File: config.mk
export PLATFORM = asap7
export DESIGN_NAME = instr_fetch
export DESIGN_NICKNAME = d
export VERILOG_FILES = /design/src/rtl/instr_fetch.sv
export SDC_FILE = /design/constraint.sdc
export NUM_CORES = 1
export LEC_CHECK = 0
export ABC_AREA = 1
export BUFFER_PORTS_ARGS = -buffer_cell BUFx2_ASAP7_75t_R
export CORE_ASPECT_RATIO = 0.6
export CORE_MARGIN = 1
export CORE_UTILIZATION = 45
export CORNER = BC
export CTS_BUF_LIST = BUFx4_ASAP7_75t_R BUFx8_ASAP7_75t_R
export DETAILED_ROUTE_END_ITERATION = 6
export PLACE_DENSITY = 0.69
export SLEW_MARGIN = 0
export SYNTH_ARGS = -nofsm -noshare
export SYNTH_HDL_FRONTEND = slang
export SYNTH_SLANG_ARGS = --single-unit
File: constraint.sdc
# times in ps, capacitances in fF
create_clock -name clk -period 520 [get_ports clk]
set_input_delay 26 -clock clk [delete_from_list [all_inputs] [get_ports clk]]
set_output_delay 26 -clock clk [all_outputs]
set_load 3 [all_outputs]
File: src/rtl/instr_fetch.sv
// Instruction fetch stage: walks a combinational ROM and hands words to the decoder
// over a valid/ready handshake. Define FETCH_JAL_PREDECODE_EN to follow JAL targets.
module instr_fetch #(
  parameter logic [31:0] RESET_PC  = 32'h0000_0000,
  parameter int unsigned ROM_WORDS = 58
) (
  input  logic        clk,
  input  logic        rst_n,
  input  logic        fetch_en,
  output logic [7:0]  rom_addr,
  input  logic [31:0] rom_instr,
  input  logic        redirect_valid,
  input  logic [31:0] redirect_pc,
  output logic        out_valid,
  input  logic        out_ready,
  output logic [31:0] out_instr,
  output logic [31:0] out_pc,
  output logic        out_oob
);

  localparam logic [31:0] NOP_INSTR = 32'h0000_0013;
  localparam logic [31:0] ROM_LIMIT = 32'(ROM_WORDS * 4);

  typedef enum logic {
    IDLE = 1'b0,
    RUN  = 1'b1
  } state_e;

  state_e      state_q, state_d;
  logic [31:0] pc_q, pc_d;
  logic        out_valid_q, out_valid_d;
  logic [31:0] out_instr_q, out_instr_d;
  logic [31:0] out_pc_q, out_pc_d;
  logic        out_oob_q, out_oob_d;

  logic        fetch_oob;
  logic [31:0] fetch_word;
  logic        load;
  logic [31:0] next_pc;
  logic        unused_redirect_lsbs;

  // Redirect targets are word aligned; the byte offset bits are dropped on purpose.
  assign unused_redirect_lsbs = ^redirect_pc[1:0];

  assign rom_addr   = pc_q[9:2];
  assign fetch_oob  = (pc_q >= ROM_LIMIT);
  assign fetch_word = fetch_oob ? NOP_INSTR : rom_instr;

  // A slot is free when nothing is held or the held word leaves this edge.
  assign load = (state_q == RUN) && (!out_valid_q || out_ready) && !redirect_valid;

`ifdef FETCH_JAL_PREDECODE_EN
  function automatic logic signed [31:0] jal_offset(input logic [31:0] w);
    logic signed [31:0] imm;
    imm = $signed({{12{w[31]}}, w[19:12], w[20], w[30:21], 1'b0});
    return imm;
  endfunction

  logic        is_jal;
  logic [31:0] jal_target;

  assign is_jal     = (fetch_word[6:0] == 7'b1101111);
  assign jal_target = pc_q + $unsigned(jal_offset(fetch_word));
  assign next_pc    = is_jal ? jal_target : (pc_q + 32'd4);
`else
  assign next_pc = pc_q + 32'd4;
`endif

  always_comb begin
    state_d     = fetch_en ? RUN : IDLE;
    pc_d        = pc_q;
    out_valid_d = out_valid_q;
    out_instr_d = out_instr_q;
    out_pc_d    = out_pc_q;
    out_oob_d   = out_oob_q;

    if (redirect_valid) begin
      out_valid_d = 1'b0;
      pc_d        = {redirect_pc[31:2], 2'b00};
    end else if (load) begin
      out_valid_d = 1'b1;
      out_instr_d = fetch_word;
      out_pc_d    = pc_q;
      out_oob_d   = fetch_oob;
      pc_d        = next_pc;
    end else if ((state_q == IDLE) && out_valid_q && out_ready) begin
      // Draining while paused: the decoder takes the last word, nothing replaces it.
      out_valid_d = 1'b0;
    end
  end

  always_ff @(posedge clk or negedge rst_n) begin
    if (!rst_n) begin
      state_q     <= IDLE;
      pc_q        <= RESET_PC;
      out_valid_q <= 1'b0;
      out_instr_q <= NOP_INSTR;
      out_pc_q    <= 32'h0000_0000;
      out_oob_q   <= 1'b0;
    end else begin
      state_q     <= state_d;
      pc_q        <= pc_d;
      out_valid_q <= out_valid_d;
      out_instr_q <= out_instr_d;
      out_pc_q    <= out_pc_d;
      out_oob_q   <= out_oob_d;
    end
  end

  assign out_valid = out_valid_q;
  assign out_instr = out_instr_q;
  assign out_pc    = out_pc_q;
  assign out_oob   = out_oob_q;

endmodule

File: asap7_excerpts/config.mk
# From asap7/config.mk (excerpt)
# A value set with ?= is a default, which the design's own settings replace.
export DONT_USE_CELLS          = *x1p*_ASAP7* *xp*_ASAP7*
export DONT_USE_CELLS          += SDF* ICG*
export PLACE_DENSITY ?= 0.60
export MIN_ROUTING_LAYER       ?= M2
export MIN_CLK_ROUTING_LAYER   ?= M4
export MAX_ROUTING_LAYER       ?= M7
File: asap7_excerpts/tech.lef
# From asap7/lef/asap7_tech_1x_201209.lef (excerpt)
LAYER M2
  TYPE ROUTING ;
  DIRECTION HORIZONTAL ;
  WIDTH 0.018 ;
  PITCH 0.045 0.036 ;
END M2
LAYER M3
  TYPE ROUTING ;
  DIRECTION VERTICAL ;
  PITCH 0.036 ;
  WIDTH 0.018 ;
END M3
LAYER M4
  TYPE ROUTING ;
  DIRECTION HORIZONTAL ;
  PITCH 0.048 ;
  WIDTH 0.024 ;
END M4
LAYER M5
  TYPE ROUTING ;
  DIRECTION VERTICAL ;
  PITCH 0.048 ;
  WIDTH 0.024 ;
END M5
LAYER M6
  TYPE ROUTING ;
  DIRECTION HORIZONTAL ;
  PITCH 0.064 ;
  WIDTH 0.032 ;
END M6
LAYER M7
  TYPE ROUTING ;
  DIRECTION VERTICAL ;
  PITCH 0.064 ;
  WIDTH 0.032 ;
  TYPE ROUTING ;
  DIRECTION VERTICAL ;
END M7
# From asap7/lef/asap7sc7p5t_28_R_1x_220121a.lef (excerpt)
SITE asap7sc7p5t
  CLASS CORE ;
  SIZE 0.054 BY 0.270 ;
END asap7sc7p5t
File: asap7_excerpts/setRC.tcl
# From asap7/setRC.tcl (excerpt)
# Resistance in kohm and capacitance in fF, per um of wire. Final timing uses extracted values instead.
set_layer_rc -layer M2 -resistance 4.62311E-02 -capacitance 1.84542E-01
set_layer_rc -layer M3 -resistance 3.63251E-02 -capacitance 1.53955E-01
set_layer_rc -layer M4 -resistance 2.03083E-02 -capacitance 1.89434E-01
set_layer_rc -layer M5 -resistance 1.93005E-02 -capacitance 1.71593E-01
set_layer_rc -layer M6 -resistance 1.18619E-02 -capacitance 1.76146E-01
set_layer_rc -layer M7 -resistance 1.25311E-02 -capacitance 1.47030E-01
set_wire_rc -signal -resistance 3.23151E-02 -capacitance 1.73323E-01
set_wire_rc -clock -resistance 5.13971E-02 -capacitance 1.44549E-01
File: asap7_excerpts/cells.lib
/* An excerpt, not the whole library; the values are those that the flow read. It holds, for a
   selection of cell families, the type with the most total area after synthesis of run 1. It also
   covers part of the worst setup path after synthesis of run 1. Delay tables are given for some
   arcs of that path, cut to the rows and columns near its slews and loads. Where several tables fit
   an arc's edges, the slowest sets its delay; tables that set no delay on this path are left out.
   The other tables are samples, cut to their first index points. Units and nominal conditions, the
   same in each file, are given once. Other cells, attributes and tables are omitted. */
/* asap7/lib/NLDM/asap7sc7p5t_AO_RVT_FF_nldm_211120.lib.gz */
library (asap7sc7p5t_AO_RVT_FF_nldm_211120) {
  delay_model : table_lookup;
  capacitive_load_unit (1,ff);
  leakage_power_unit : "1pW";
  time_unit : "1ps";
  voltage_unit : "1V";
  nom_temperature : 0;
  nom_voltage : 0.77;
  operating_conditions (PVT_0P77V_0C) {
    process : 1;
    temperature : 0;
    voltage : 0.77;
  }
  lu_table_template (delay_template_7x7_x1) {
    variable_1 : input_net_transition;
    variable_2 : total_output_net_capacitance;
  }
  cell (AO21x1_ASAP7_75t_R) {
    area : 0.08748;
    leakage_power () {
      value : 82.0151;
    }
    pin (Y) {
      direction : output;
      function : "(A1 * A2) + (B)";
    }
    pin (A1) {
      direction : input;
      capacitance : 0.620008;
    }
    pin (A2) {
      direction : input;
      capacitance : 0.634173;
    }
    pin (B) {
      direction : input;
      capacitance : 0.634463;
    }
  }
  cell (AOI21x1_ASAP7_75t_R) {
    area : 0.11664;
    pin (Y) {
      direction : output;
      function : "(!A1 * !B) + (!A2 * !B)";
      timing () {
        related_pin : "B";
        timing_sense : negative_unate;
        timing_type : combinational;
        when : "(A1 * !A2)";
        cell_fall (delay_template_7x7_x1) {
          index_1 ("10, 20, 40");
          index_2 ("1.44, 2.88");
          values ( \
            "8.12205, 10.7903", \
            "10.2935, 13.6661", \
            "13.1575, 17.6704" \
          );
        }
      }
    }
    pin (A1) {
      direction : input;
      capacitance : 1.23979;
    }
    pin (A2) {
      direction : input;
      capacitance : 1.08977;
    }
    pin (B) {
      direction : input;
      capacitance : 1.24162;
    }
  }
}
/* asap7/lib/NLDM/asap7sc7p5t_INVBUF_RVT_FF_nldm_220122.lib.gz */
library (asap7sc7p5t_INVBUF_RVT_FF_nldm_211120) {
  lu_table_template (delay_template_7x7_x1) {
    variable_1 : input_net_transition;
    variable_2 : total_output_net_capacitance;
  }
  cell (BUFx12f_ASAP7_75t_R) {
    area : 0.26244;
    pin (Y) {
      direction : output;
      function : "A";
      timing () {
        related_pin : "A";
        timing_sense : positive_unate;
        timing_type : combinational;
        cell_fall (delay_template_7x7_x1) {
          index_1 ("5, 10, 20, 40");
          index_2 ("5.76, 11.52, 23.04");
          values ( \
            "12.252, 13.9989, 16.9135", \
            "13.8548, 15.603, 18.5397", \
            "16.8647, 18.6264, 21.5805", \
            "21.2243, 23.0763, 26.1282" \
          );
        }
      }
    }
    pin (A) {
      direction : input;
      capacitance : 2.60175;
    }
  }
}
/* asap7/lib/NLDM/asap7sc7p5t_OA_RVT_FF_nldm_211120.lib.gz */
library (asap7sc7p5t_OA_RVT_FF_nldm_211120) {
  lu_table_template (delay_template_7x7_x1) {
    variable_1 : input_net_transition;
    variable_2 : total_output_net_capacitance;
  }
  cell (OAI21x1_ASAP7_75t_R) {
    area : 0.11664;
    pin (Y) {
      direction : output;
      function : "(!A1 * !A2) + (!B)";
      timing () {
        related_pin : "A2";
        timing_sense : negative_unate;
        timing_type : combinational;
        cell_rise (delay_template_7x7_x1) {
          index_1 ("5, 10");
          index_2 ("0.72, 1.44, 2.88");
          values ( \
            "7.62249, 9.5004, 13.1941", \
            "8.79694, 10.7015, 14.4116" \
          );
        }
      }
    }
    pin (A1) {
      direction : input;
      capacitance : 1.23921;
    }
    pin (A2) {
      direction : input;
      capacitance : 1.07892;
    }
    pin (B) {
      direction : input;
      capacitance : 1.37889;
    }
  }
}
/* asap7/lib/NLDM/asap7sc7p5t_SIMPLE_RVT_FF_nldm_211120.lib.gz */
library (asap7sc7p5t_SIMPLE_RVT_FF_nldm_250407) {
  lu_table_template (delay_template_7x7) {
    variable_1 : input_net_transition;
    variable_2 : total_output_net_capacitance;
  }
  cell (NAND2x1_ASAP7_75t_R) {
    area : 0.08748;
    cell_leakage_power : 73.0228;
    leakage_power () {
      value : 73.0228;
    }
    pin (Y) {
      direction : output;
      function : "(!A) + (!B)";
    }
    pin (A) {
      direction : input;
      capacitance : 1.07898;
    }
    pin (B) {
      direction : input;
      capacitance : 1.08055;
    }
  }
  cell (NAND2x2_ASAP7_75t_R) {
    area : 0.1458;
    pin (Y) {
      direction : output;
      function : "(!A) + (!B)";
      timing () {
        related_pin : "B";
        timing_sense : negative_unate;
        timing_type : combinational;
        cell_fall (delay_template_7x7) {
          index_1 ("10, 20");
          index_2 ("1.44, 2.88, 5.76");
          values ( \
            "6.33679, 8.18775, 11.2237", \
            "7.66387, 10.1078, 13.9841" \
          );
        }
      }
    }
    pin (A) {
      direction : input;
      capacitance : 2.09909;
    }
    pin (B) {
      direction : input;
      capacitance : 2.22176;
    }
  }
  cell (NOR2x2_ASAP7_75t_R) {
    area : 0.1458;
    pin (Y) {
      direction : output;
      function : "(!A * !B)";
      timing () {
        related_pin : "A";
        timing_sense : negative_unate;
        timing_type : combinational;
        cell_fall (delay_template_7x7) {
          index_1 ("20, 40, 80");
          index_2 ("1.44, 2.88, 5.76");
          values ( \
            "10.7156, 13.02, 16.8879", \
            "13.7775, 16.8085, 21.8272", \
            "17.9366, 21.8517, 28.4557" \
          );
        }
      }
    }
    pin (A) {
      direction : input;
      capacitance : 2.10831;
    }
    pin (B) {
      direction : input;
      capacitance : 2.22658;
    }
  }
}
/* asap7/lib/NLDM/asap7sc7p5t_SEQ_RVT_FF_nldm_220123.lib */
library (asap7sc7p5t_SEQ_RVT_FF_nldm_220123) {
  power_lut_template (passive_power_template_7x1) {
    variable_1 : input_transition_time;
  }
  cell (DFFASRHQNx1_ASAP7_75t_R) {
    area : 0.37908;
    leakage_power () {
      value : 190.671;
    }
    pin (QN) {
      direction : output;
      function : "IQN";
    }
    pin (CLK) {
      direction : input;
      capacitance : 0.503152;
      internal_power () {
        when : "(!D * !RESETN * !SETN * !QN)";
        rise_power (passive_power_template_7x1) {
          index_1 ("5, 10");
          values ( \
            "0.3345, 0.32966" \
          );
        }
      }
    }
    pin (D) {
      direction : input;
      capacitance : 0.623429;
    }
    pin (RESETN) {
      direction : input;
      capacitance : 0.802909;
    }
    pin (SETN) {
      direction : input;
      capacitance : 1.16446;
    }
    ff (IQN,IQNN) {
      clear : "!SETN";
      clocked_on : "CLK";
      next_state : "!D";
      preset : "!RESETN";
    }
  }
}
## The excerpt's cells in the synthesized netlist of run 1

Cells by type:

| cell type | number | area of all instances (um^2) |
|---|---|---|
| DFFASRHQNx1 | 95 | 36.013 |
| NAND2x1 | 98 | 8.573 |
| AO21x1 | 67 | 5.861 |
| OAI21x1 | 49 | 5.715 |
| AOI21x1 | 12 | 1.400 |
| NAND2x2 | 5 | 0.729 |
| NOR2x2 | 5 | 0.729 |
| BUFx12f | 2 | 0.525 |
| types not in the excerpt (26) | 320 | 26.084 |
| all cells | 653 | 85.628 |

## Cell delays on the worst setup path before layout of run 1

No wires, ideal clock.

| start of the path | value |
|---|---|
| path kind | register to register |
| clock arrival at the launching flip-flop | 0.0 ps |

Arcs:

| cell type | timing arc | transitions | input slew (ps) | fanout | output load (fF) | arc delay (ps) |
|---|---|---|---|---|---|---|
| DFFASRHQNx1 | CLK to QN | rise to rise | 0.0 | 5 | 6.95 | 57.8 |
| NOR2x2 | A to Y | rise to fall | 50.5 | 2 | 3.27 | 18.9 |
| NAND2x2 | B to Y | fall to rise | 21.4 | 2 | 2.29 | 12.1 |
| AOI21x1 | B to Y | rise to fall | 14.2 | 2 | 2.19 | 10.6 |
| NOR2x1 | B to Y | fall to rise | 20.9 | 1 | 0.57 | 8.6 |
| AND2x2 | A to Y | rise to rise | 11.2 | 1 | 2.22 | 17.2 |
| NAND2x2 | B to Y | rise to fall | 10.7 | 2 | 3.29 | 8.8 |
| BUFx12f | A to Y | fall to fall | 11.6 | 10 | 12.31 | 16.3 |
| BUFx12f | A to Y | fall to fall | 9.8 | 10 | 10.79 | 15.3 |
| OAI21x1 | A2 to Y | fall to rise | 9.0 | 1 | 0.62 | 8.3 |

| end of the path | value |
|---|---|
| arrival time | 173.9 ps |
| data required time | 505.0 ps |
| path slack | 331.1 ps |

==> results of run 1 <==
==> synth_stat cells, drive strengths merged <==
| library cell | number | area share, % |
|---|---|---|
| BUF | 43 | 4.8 |
| AO221 | 2 | 0.34 |
| OR2 | 1 | 0.10 |
| AND4 | 6 | 0.72 |
| TIEHI | 1 | 0.051 |
| NOR3 | 4 | 0.75 |
| XOR2 | 2 | 0.37 |
| AND2 | 34 | 3.5 |
| OR3 | 2 | 0.20 |
| OAI22 | 1 | 0.17 |
| AND3 | 9 | 0.92 |
| OA21 | 4 | 0.48 |
| INV | 110 | 5.7 |
| AO32 | 2 | 0.27 |
| NAND3 | 8 | 1.5 |
| DFFASRHQN | 95 | 42 |
| TIELO | 1 | 0.051 |
| AO21 | 67 | 6.8 |
| OAI21 | 49 | 6.7 |
| AOI21 | 12 | 1.6 |
| NAND2 | 103 | 11 |
| OA211 | 1 | 0.14 |
| AOI22 | 9 | 1.5 |
| AO22 | 8 | 1.2 |
| NOR2 | 69 | 7.4 |
| OR4 | 5 | 0.60 |
| AOI221 | 5 | 1.2 |
==> cells in the final DEF (no fill, tap or decap), drive strengths merged <==
cell / instances
BUF: 257
INV: 115
NAND2: 103
DFFASRHQN: 95
TIEHI: 95
NOR2: 69
AO21: 67
OAI21: 49
AND2: 34
AOI21: 12
AND3: 9
AOI22: 9
NAND3: 8
AO22: 8
AND4: 6
OR4: 5
AOI221: 5
OA21: 4
NOR3: 4
OR3: 2
AO221: 2
AO32: 2
XOR2: 2
TIELO: 2
OR2: 1
OAI22: 1
OA211: 1
CKINVDC: 1
==> where the power goes <==
group | total (mW) | internal (mW) | switching, mW
logic | 0.197 | 0.0854 | 0.112
registers | 0.260 | 0.232 | 0.0285
clock network | 0.159 | 0.0580 | 0.101
==> critical path, stage by stage, from the launching register on <==
cell and delay (ps):
DFFASRHQNx1_ASAP7_75t_R 52, OAI21x1_ASAP7_75t_R 43, NOR2x2_ASAP7_75t_R 61, BUFx3_ASAP7_75t_R 59, AND2x2_ASAP7_75t_R 33, INVx1_ASAP7_75t_R 6
OR2x2_ASAP7_75t_R 14, NAND2x1_ASAP7_75t_R 6
==> routing by layer <==
layer	track usage, %	share of wire, %	vias to the layer above	wire length (um)
M6	0	0	0	0
M3	17.19	43	409	845
M1	-	-	2572	-
M7	0	0	-	0
M5	2.153	3.1	0	61
M2	24.59	42	3625	823
M4	3.562	12	93	225
==> layout make-up <==
cell class	count	share of cell area [%]
flip-flops and latches	95	33.36
tie cells	97	3.931
multi-input cells	403	37.59
repair buffers	247	16.80
clock inverters	6	0.6754
well taps	78	2.107
inverters	110	4.512
clock buffers	10	1.013
==> through the flow <==
| stage | power [mW] | cell area (um^2) | setup slack [ps] | cells |
|---|---|---|---|---|
| 2_1_floorplan | 0.3994 | 89.78 | 331.1 | 748 |
| 4_1_cts | 0.6194 | 107.7 | 228.9 | 1043 |
| 3_5_place_dp | 0.4465 | 98.53 | 212.6 | 926 |
| 6_report | 0.6169 | 107.9 | 229.5 | 1046 |
| 3_3_place_gp | 0.4457 | 98.53 | 213.9 | 926 |
| 5_1_grt | 0.6391 | 107.9 | 215.0 | 1046 |
==> sequential cells by signal, indices dropped and copies added, names as in the netlist <==
register,cells
out_pc,30
out_oob,1
out_instr,32
pc_q,30
state_q,1
out_valid,1
==> worst max path at each step <==
| stage | cells past startpoint | startpoint | endpoint | slack (ps) |
|---|---|---|---|---|
| after floorplan | 9 | pc_q[6]$_DFFE_PN0P_ | out_instr[22]$_DFFE_PN0P_ | 331 |
| after global placement | 7 | redirect_valid | pc_q[28]$_DFFE_PN0P_ | 214 |
| after detailed placement | 7 | redirect_valid | pc_q[28]$_DFFE_PN0P_ | 213 |
| after CTS | 7 | out_valid$_DFFE_PN0P_ | pc_q[28]$_DFFE_PN0P_ | 229 |
| after global routing | 7 | out_valid$_DFFE_PN0P_ | pc_q[28]$_DFFE_PN0P_ | 215 |
| final | 7 | out_valid$_DFFE_PN0P_ | pc_q[28]$_DFFE_PN0P_ | 230 |
==> logic make-up after synthesis <==
| family | count (synthesis) |
|---|---|
| AO/OA/AOI/OAI | 160 |
| XOR/XNOR | 2 |
| buffers and inverters | 153 |
| flip-flops | 95 |
| other | 2 |
| AND/OR/NAND/NOR | 241 |
==> results.md, run 1 <==
- The global-route wire length before repair is 3096 um.
- On the final layout, the worst hold slack is 1.967 ps.
- The xor/xnor share of the synthesized area is less than 1%.
- The number of fillers in the final layout is roughly 1100.
- The die is around 13 um tall.
- For the worst setup path, the data arrival time is approximately 340 ps.
- The number of buffers created by CTS is 9.
- The placement row count is 39.
- The total overflow left after global routing is 0.
- The critical path is of the reg2reg type.
- The path with the worst hold slack has its endpoint at pc_q[30]$_DFFE_PN0P_.
- TritonCTS built the clock tree.
- The worst setup path is captured at a flip-flop.
- The number of distinct library cell variants in the gate-level netlist after synthesis is 34.
- The worst hold path was traced through 4 stages.
- The number of antenna diodes in the final layout is 0.
- In this run the standard cell core region covers 187.1 um^2.
- The synthesized netlist devotes 20.50% of its cell area to compound gates.
- The flip-flop and latch area is between 30 and 40 um^2.
- Of the total synthesized cell area, the portion taken by full adders, half adders and majority gates is 0%.
- Dividing the detail-routed via count by the number of cells gives between 6 and 7.
- Entering global routing, the biggest net connects 65 pins.
- For this design the top-level I/O count stands at between 100 and 150.
- The static leakage is 50.72 nW.
- Synthesis produced a netlist whose cell count is between 600 and 700.
- The worst path needs between 200 and 300 ps of the cycle, external delays included.
- The transition time at the pin with the least slew margin is around 230 ps.
- The biggest fanout along the worst timing path is 37.
- The launch instance of the worst min-delay path is redirect_pc[30].
- The flow ran to the end, and the final reports show no timing, DRC or antenna violations.
- The post-route clock period utilization is roughly 56%.
- The post-synthesis instance area is around 86 um^2.
- After the last flow step, the layout net total stands at just over 1000.
- The worst register-to-register path has a depth of 7.
- The area growth from synthesis to final layout is 26.05%.
- The data required time at the worst endpoint is 567 ps.
- The post-CTS clock slew at the launch and capture registers of the worst setup and hold paths is about 22 ps.
- The die is around 20 um wide.
- The total of buffers placed on input and output ports is ~140.
- The routability congestion estimate from global placement is 0.5507.
- Dividing the detail-routed wire length by the instance count gives about 1.9 um.
- Gates resized during post-CTS repair numbered 0.
- Clock latency on the worst-skew pair, taken at its later pin, is between 50 and 60 ps.
- The simple-gate area share of the yosys netlist is between 20% and 30%.
- Once detailed placement completed, the half-perimeter wirelength came to 1408 um.
- Summed over all layers, the routed wires come to ~2000 um.
- For this design the ratio of total power to cell area is between 5000 and 6000 nW/um^2.
- For the final routed database, the setup TNS stands at 0 ps.
- The maximum root-to-sink buffer count is 2.
- The number of max-cap violations is 0.
- The average footprint of a synthesized cell is approximately 0.13 um^2.
- For this run, the top clock speed supported by timing is approximately 3.4 GHz.
- The remaining max-slew budget at the tightest pin is 27.04%.
- The initial DRC count is roughly 130.
- The max-slew violation total from the final report came to 0.
- The area taken by multi-input logic gates is just over 40 um^2.
- For this run, the register share of the synthesized area comes to between 40% and 50%.
- The fraction of final layout cells sized beyond drive strength 1 is roughly a third.
- The reg-to-reg endpoint is pc_q[28]$_DFFE_PN0P_.
- For this run, the number of Yosys warnings is 1.
- The master cell of the clock root buffer is BUFx4_ASAP7_75t_R.
- For this run, the share of the core covered by cells in the final layout is 57.70%.
- The remaining antenna violation count after routing is 0.
- The internal reg-to-reg setup slack is 230 ps.
- The initial utilization of the core area, before any placement, comes to 45.77%.
- The worst setup path is launched from a flip-flop.
- The pre-antenna-repair detailed-routing pass consisted of 4 iterations.
- The total via count after detailed routing is between 6000 and 7000.
- The critical register-to-register path startpoint is out_valid$_DFFE_PN0P_.
- The min-delay analysis places its worst path in the category in2reg.
- The total global routing track utilization is 9.601%.
- The via count of the first global-routing pass came to approximately 6300.
- The number of buffers inserted to repair setup after CTS is 0.
- For the final database, setup skew stands at 4.453 ps.
- The H-tree was split into 3 levels.
- In this run, post-CTS hold repair placed 101 buffers.
- The floorplan step defined a die boundary enclosing approximately 250 um^2.
- Setup violations remaining at the end of the flow were counted as 0.
- Setup repair after global routing left no endpoint under its margin.
- The final-report hold violation count is 0.
- The count of state elements after synthesis is 95.
- The largest family of logic cells by synthesized area is simple AND/OR/NAND/NOR gates.
- The worst-case IR drop observed on VDD is ~2.1 mV.
- After detailed routing, the number of remaining DRC violations is 0.
- The clock net in this run drives a total of 95 sinks.
No activity file was read; power rests on OpenSTA's default activity.
==> inputs of run 2 (changes only) <==
PLACE_DENSITY = 0.72   (was 0.69)
clock period = 250 ps   (was 520 ps; I/O delays follow)
==> run 2 against run 1 <==
Net effect: count of clock-buffer cells in the layout rose by 1; global-route usage rose by 0.60 points; fmax rose by 36%; combinational power rose by 120%; core utilization rose by 3.3 points; critical endpoint is now pc_q[13]$_DFFE_PN0P_; largest cell class unchanged; highest routed layer unchanged.
==> results.md, run 2 (synthesis gave the netlist of run 1 again) <==
- The pre-antenna-repair detailed-routing pass consisted of 2 iterations.
- The M4 routed wirelength is ~280 um.
- The post-route DRC violation count is 0.
- Based on the critical path, the design can be clocked at up to roughly 4.7 GHz.
- The maximum root-to-sink buffer count is 2.
- The area growth from synthesis to final layout is 33.27%.
- In this run the power density over the cells is ~12000 nW/um^2.
- After the first detailed-routing iteration, the DRC count stood at about 110.
- In this run the horizontal extent of the chip is approximately 20 um.
- After clock tree synthesis, the clock-pin slew on the worst setup and hold paths is approximately 21 ps.
- The number of clock buffers added by TritonCTS is 9.
- For the pin with the worst max-slew slack, the measured transition is ~120 ps.
- Row generation in the floorplan step produced 39 rows.
- The clock arrives with just over 4 ps of skew.
- The worst path arrival time is between 200 and 300 ps.
- Port buffering added between 100 and 150 buffers.
- The analysis attributes to cell leakage a power of approximately 57 nW.
- The number of gates resized after cts is 0.
- The final route contains 7221 vias.
- The max-slew violation total from the final report is 0.
- The number of flip-flops under the largest register name is 32.
- The type of element capturing the critical path is a flip-flop.
- After detailed routing, the number of vias per cell comes to 6.396.
- The startpoint type of the worst setup path is a flip-flop.
- The highest metal layer carrying signal wires in the routed design is M5.
- The initial cell density of the core is 45.77%.
- The first global-routing pass estimated roughly 3300 um of wire.
- The critical path goes through NOR2x2, NAND2x2, NOR2x1, NAND2x1, AOI221x1, BUFx2, NAND2x1.
- The detailed-route wire length per cell is approximately 1.8 um.
- The cell that appears most often on the critical path is NAND2x1_ASAP7_75t_R.
- The number of buffers inserted to repair setup after CTS is 0.
- The tool flagged a number of max-cap violations equal to 0.
- In the post-route analysis, the smallest setup slack over all paths is around 36 ps.
- The remaining global-route overflow is 0.
- Setup repair after global routing left no endpoint under its margin.
- The run finished with clean final reports.
- The via count of the first global-routing pass is around 6800.
- Cells with a size suffix above 1 make up about two fifths of the layout.
- At the worst endpoint, the required time is between 200 and 300 ps.
- For this block, wires on M2 add up to slightly above 800 um.
- The die covers 251.3 um^2.
- Leaving out fill and tap cells, the most frequent cell in the layout is BUFx2_ASAP7_75t_R.
- The top cell types in the final layout, fill and taps aside, are BUFx2_ASAP7_75t_R, INVx1_ASAP7_75t_R, NAND2x1_ASAP7_75t_R.
- The TritonCTS clock tree is done.
- The setup check on the worst reg-to-reg path leaves a slack of roughly 36 ps.
- The total global routing track utilization is a little over 10%.
- The slowest stage of the critical path belongs to the cell DFFASRHQNx1_ASAP7_75t_R.
- The biggest cell delay along the critical path is between 50 and 60 ps.
- The number of ports placed on the die boundary is approximately 140.
- Setup violations remaining at the end of the flow were counted as 0.
- The final-report hold violation count was 0.
- In this run the remaining antenna-violating nets after routing total 0.
- In this run the worst path has a maximum fanout of 5.
- The routability congestion estimate from global placement is 0.5639.
- The post-route minimum period is ~210 ps.
- The peak supply drop is ~3.6 mV.
- For this run, the post-layout net count is approximately 1100.
- The post-route clock period utilization is between 80 and 90%.
- The power after layout is between 1 and 1.5 mW.
- The tree is rooted in a BUFx4_ASAP7_75t_R.
- The overall die height is 12.69 um.
- The clock latency on the worst-skew pair is about 50 ps.
- The detailed-route wire length is between 2000 and 2500 um.
- The H-tree depth is 3.
- The total length of routed M3 wires is just over 900 um.
- By startpoint and endpoint, the worst setup path is classified as reg2reg.
- The remaining max-slew budget at the tightest pin is approximately 63%.
- The class of the tightest hold or removal check is in2reg.
- The final setup TNS is 0 ps.
- Once detailed placement completed, the half-perimeter wirelength came to 1471 um.
- The repair_antennas step left the layout with diodes totalling 0.
- The worst slack at placement is a little under 50 ps.
- The core region area is between 150 and 200 um^2.
- Clock tree synthesis found a total of 95 sinks.
- Entering global routing, the biggest net connects 45 pins.
[run 2: path summary, 6_finish.rpt]
path,depth (start not counted),startpoint,to
max,7,pc_q[3]$_DFFE_PN0P_,pc_q[13]$_DFFE_PN0P_
min,5,redirect_pc[3],pc_q[3]$_DFFE_PN0P_
max reg2reg,7,pc_q[3]$_DFFE_PN0P_,pc_q[13]$_DFFE_PN0P_
min reg2reg,1,out_pc[21]$_DFFE_PN0P_,out_pc[21]$_DFFE_PN0P_
max in group asynchronous,4,rst_n,pc_q[22]$_DFFE_PN0P_
min in group asynchronous,4,rst_n,out_instr[10]$_DFFE_PN0P_
[run 2: cell type report]
class	count	area (um^2)
clock buffer	11	1.196
clock inverter	5	0.3937
fill	1043	72.96
inverter	110	4.870
multi-input combinational	403	40.58
sequential	95	36.01
tap	78	2.274
tie	97	4.243
timing repair buffer	330	24.55
[run 2: critical path: cells and delay by family (launching register included)]
kind / cells / cell delay (ps)
and+or+nand+nor: 5 / 102
buffers and inverters: 1 / 19
DFF: 1 / 57
AOI/OAI and AO/OA: 1 / 19
[run 2: where the power goes]
group	switching (mW)	total (mW)	leakage, nW	internal (mW)
clock	0.205	0.330	1.19	0.125
sequential	0.0584	0.540	10.5	0.482
combinational	0.243	0.443	44.8	0.200
total	0.507	1.31	56.5	0.807
[run 2: per-stage QoR]
step	instance area (um^2)	hold slack, ps	util, %	cells
5_1_grt	114.1	0.9051	61.00	1129
3_5_place_dp	99.55	13.83	53.21	935
6_report	114.1	1.583	61.00	1129
4_1_cts	114.1	0.4268	61.00	1129
2_1_floorplan	89.78	-13.29	-	748
3_3_place_gp	99.55	13.71	53.21	935
[run 2: routing by layer]
metal	vias up	global-route usage, %
M1	2738	-
M2	3860	25.28
M3	529	18.81
M4	94	3.814
M5	0	2.465
M6	0	0
M7	-	0
[run 2: timing repair]
item / in CTS / in global routing
hold buffers: 178 / 0
endpoints found under the hold margin: 77 / 0
setup endpoints to repair: 0 / 0
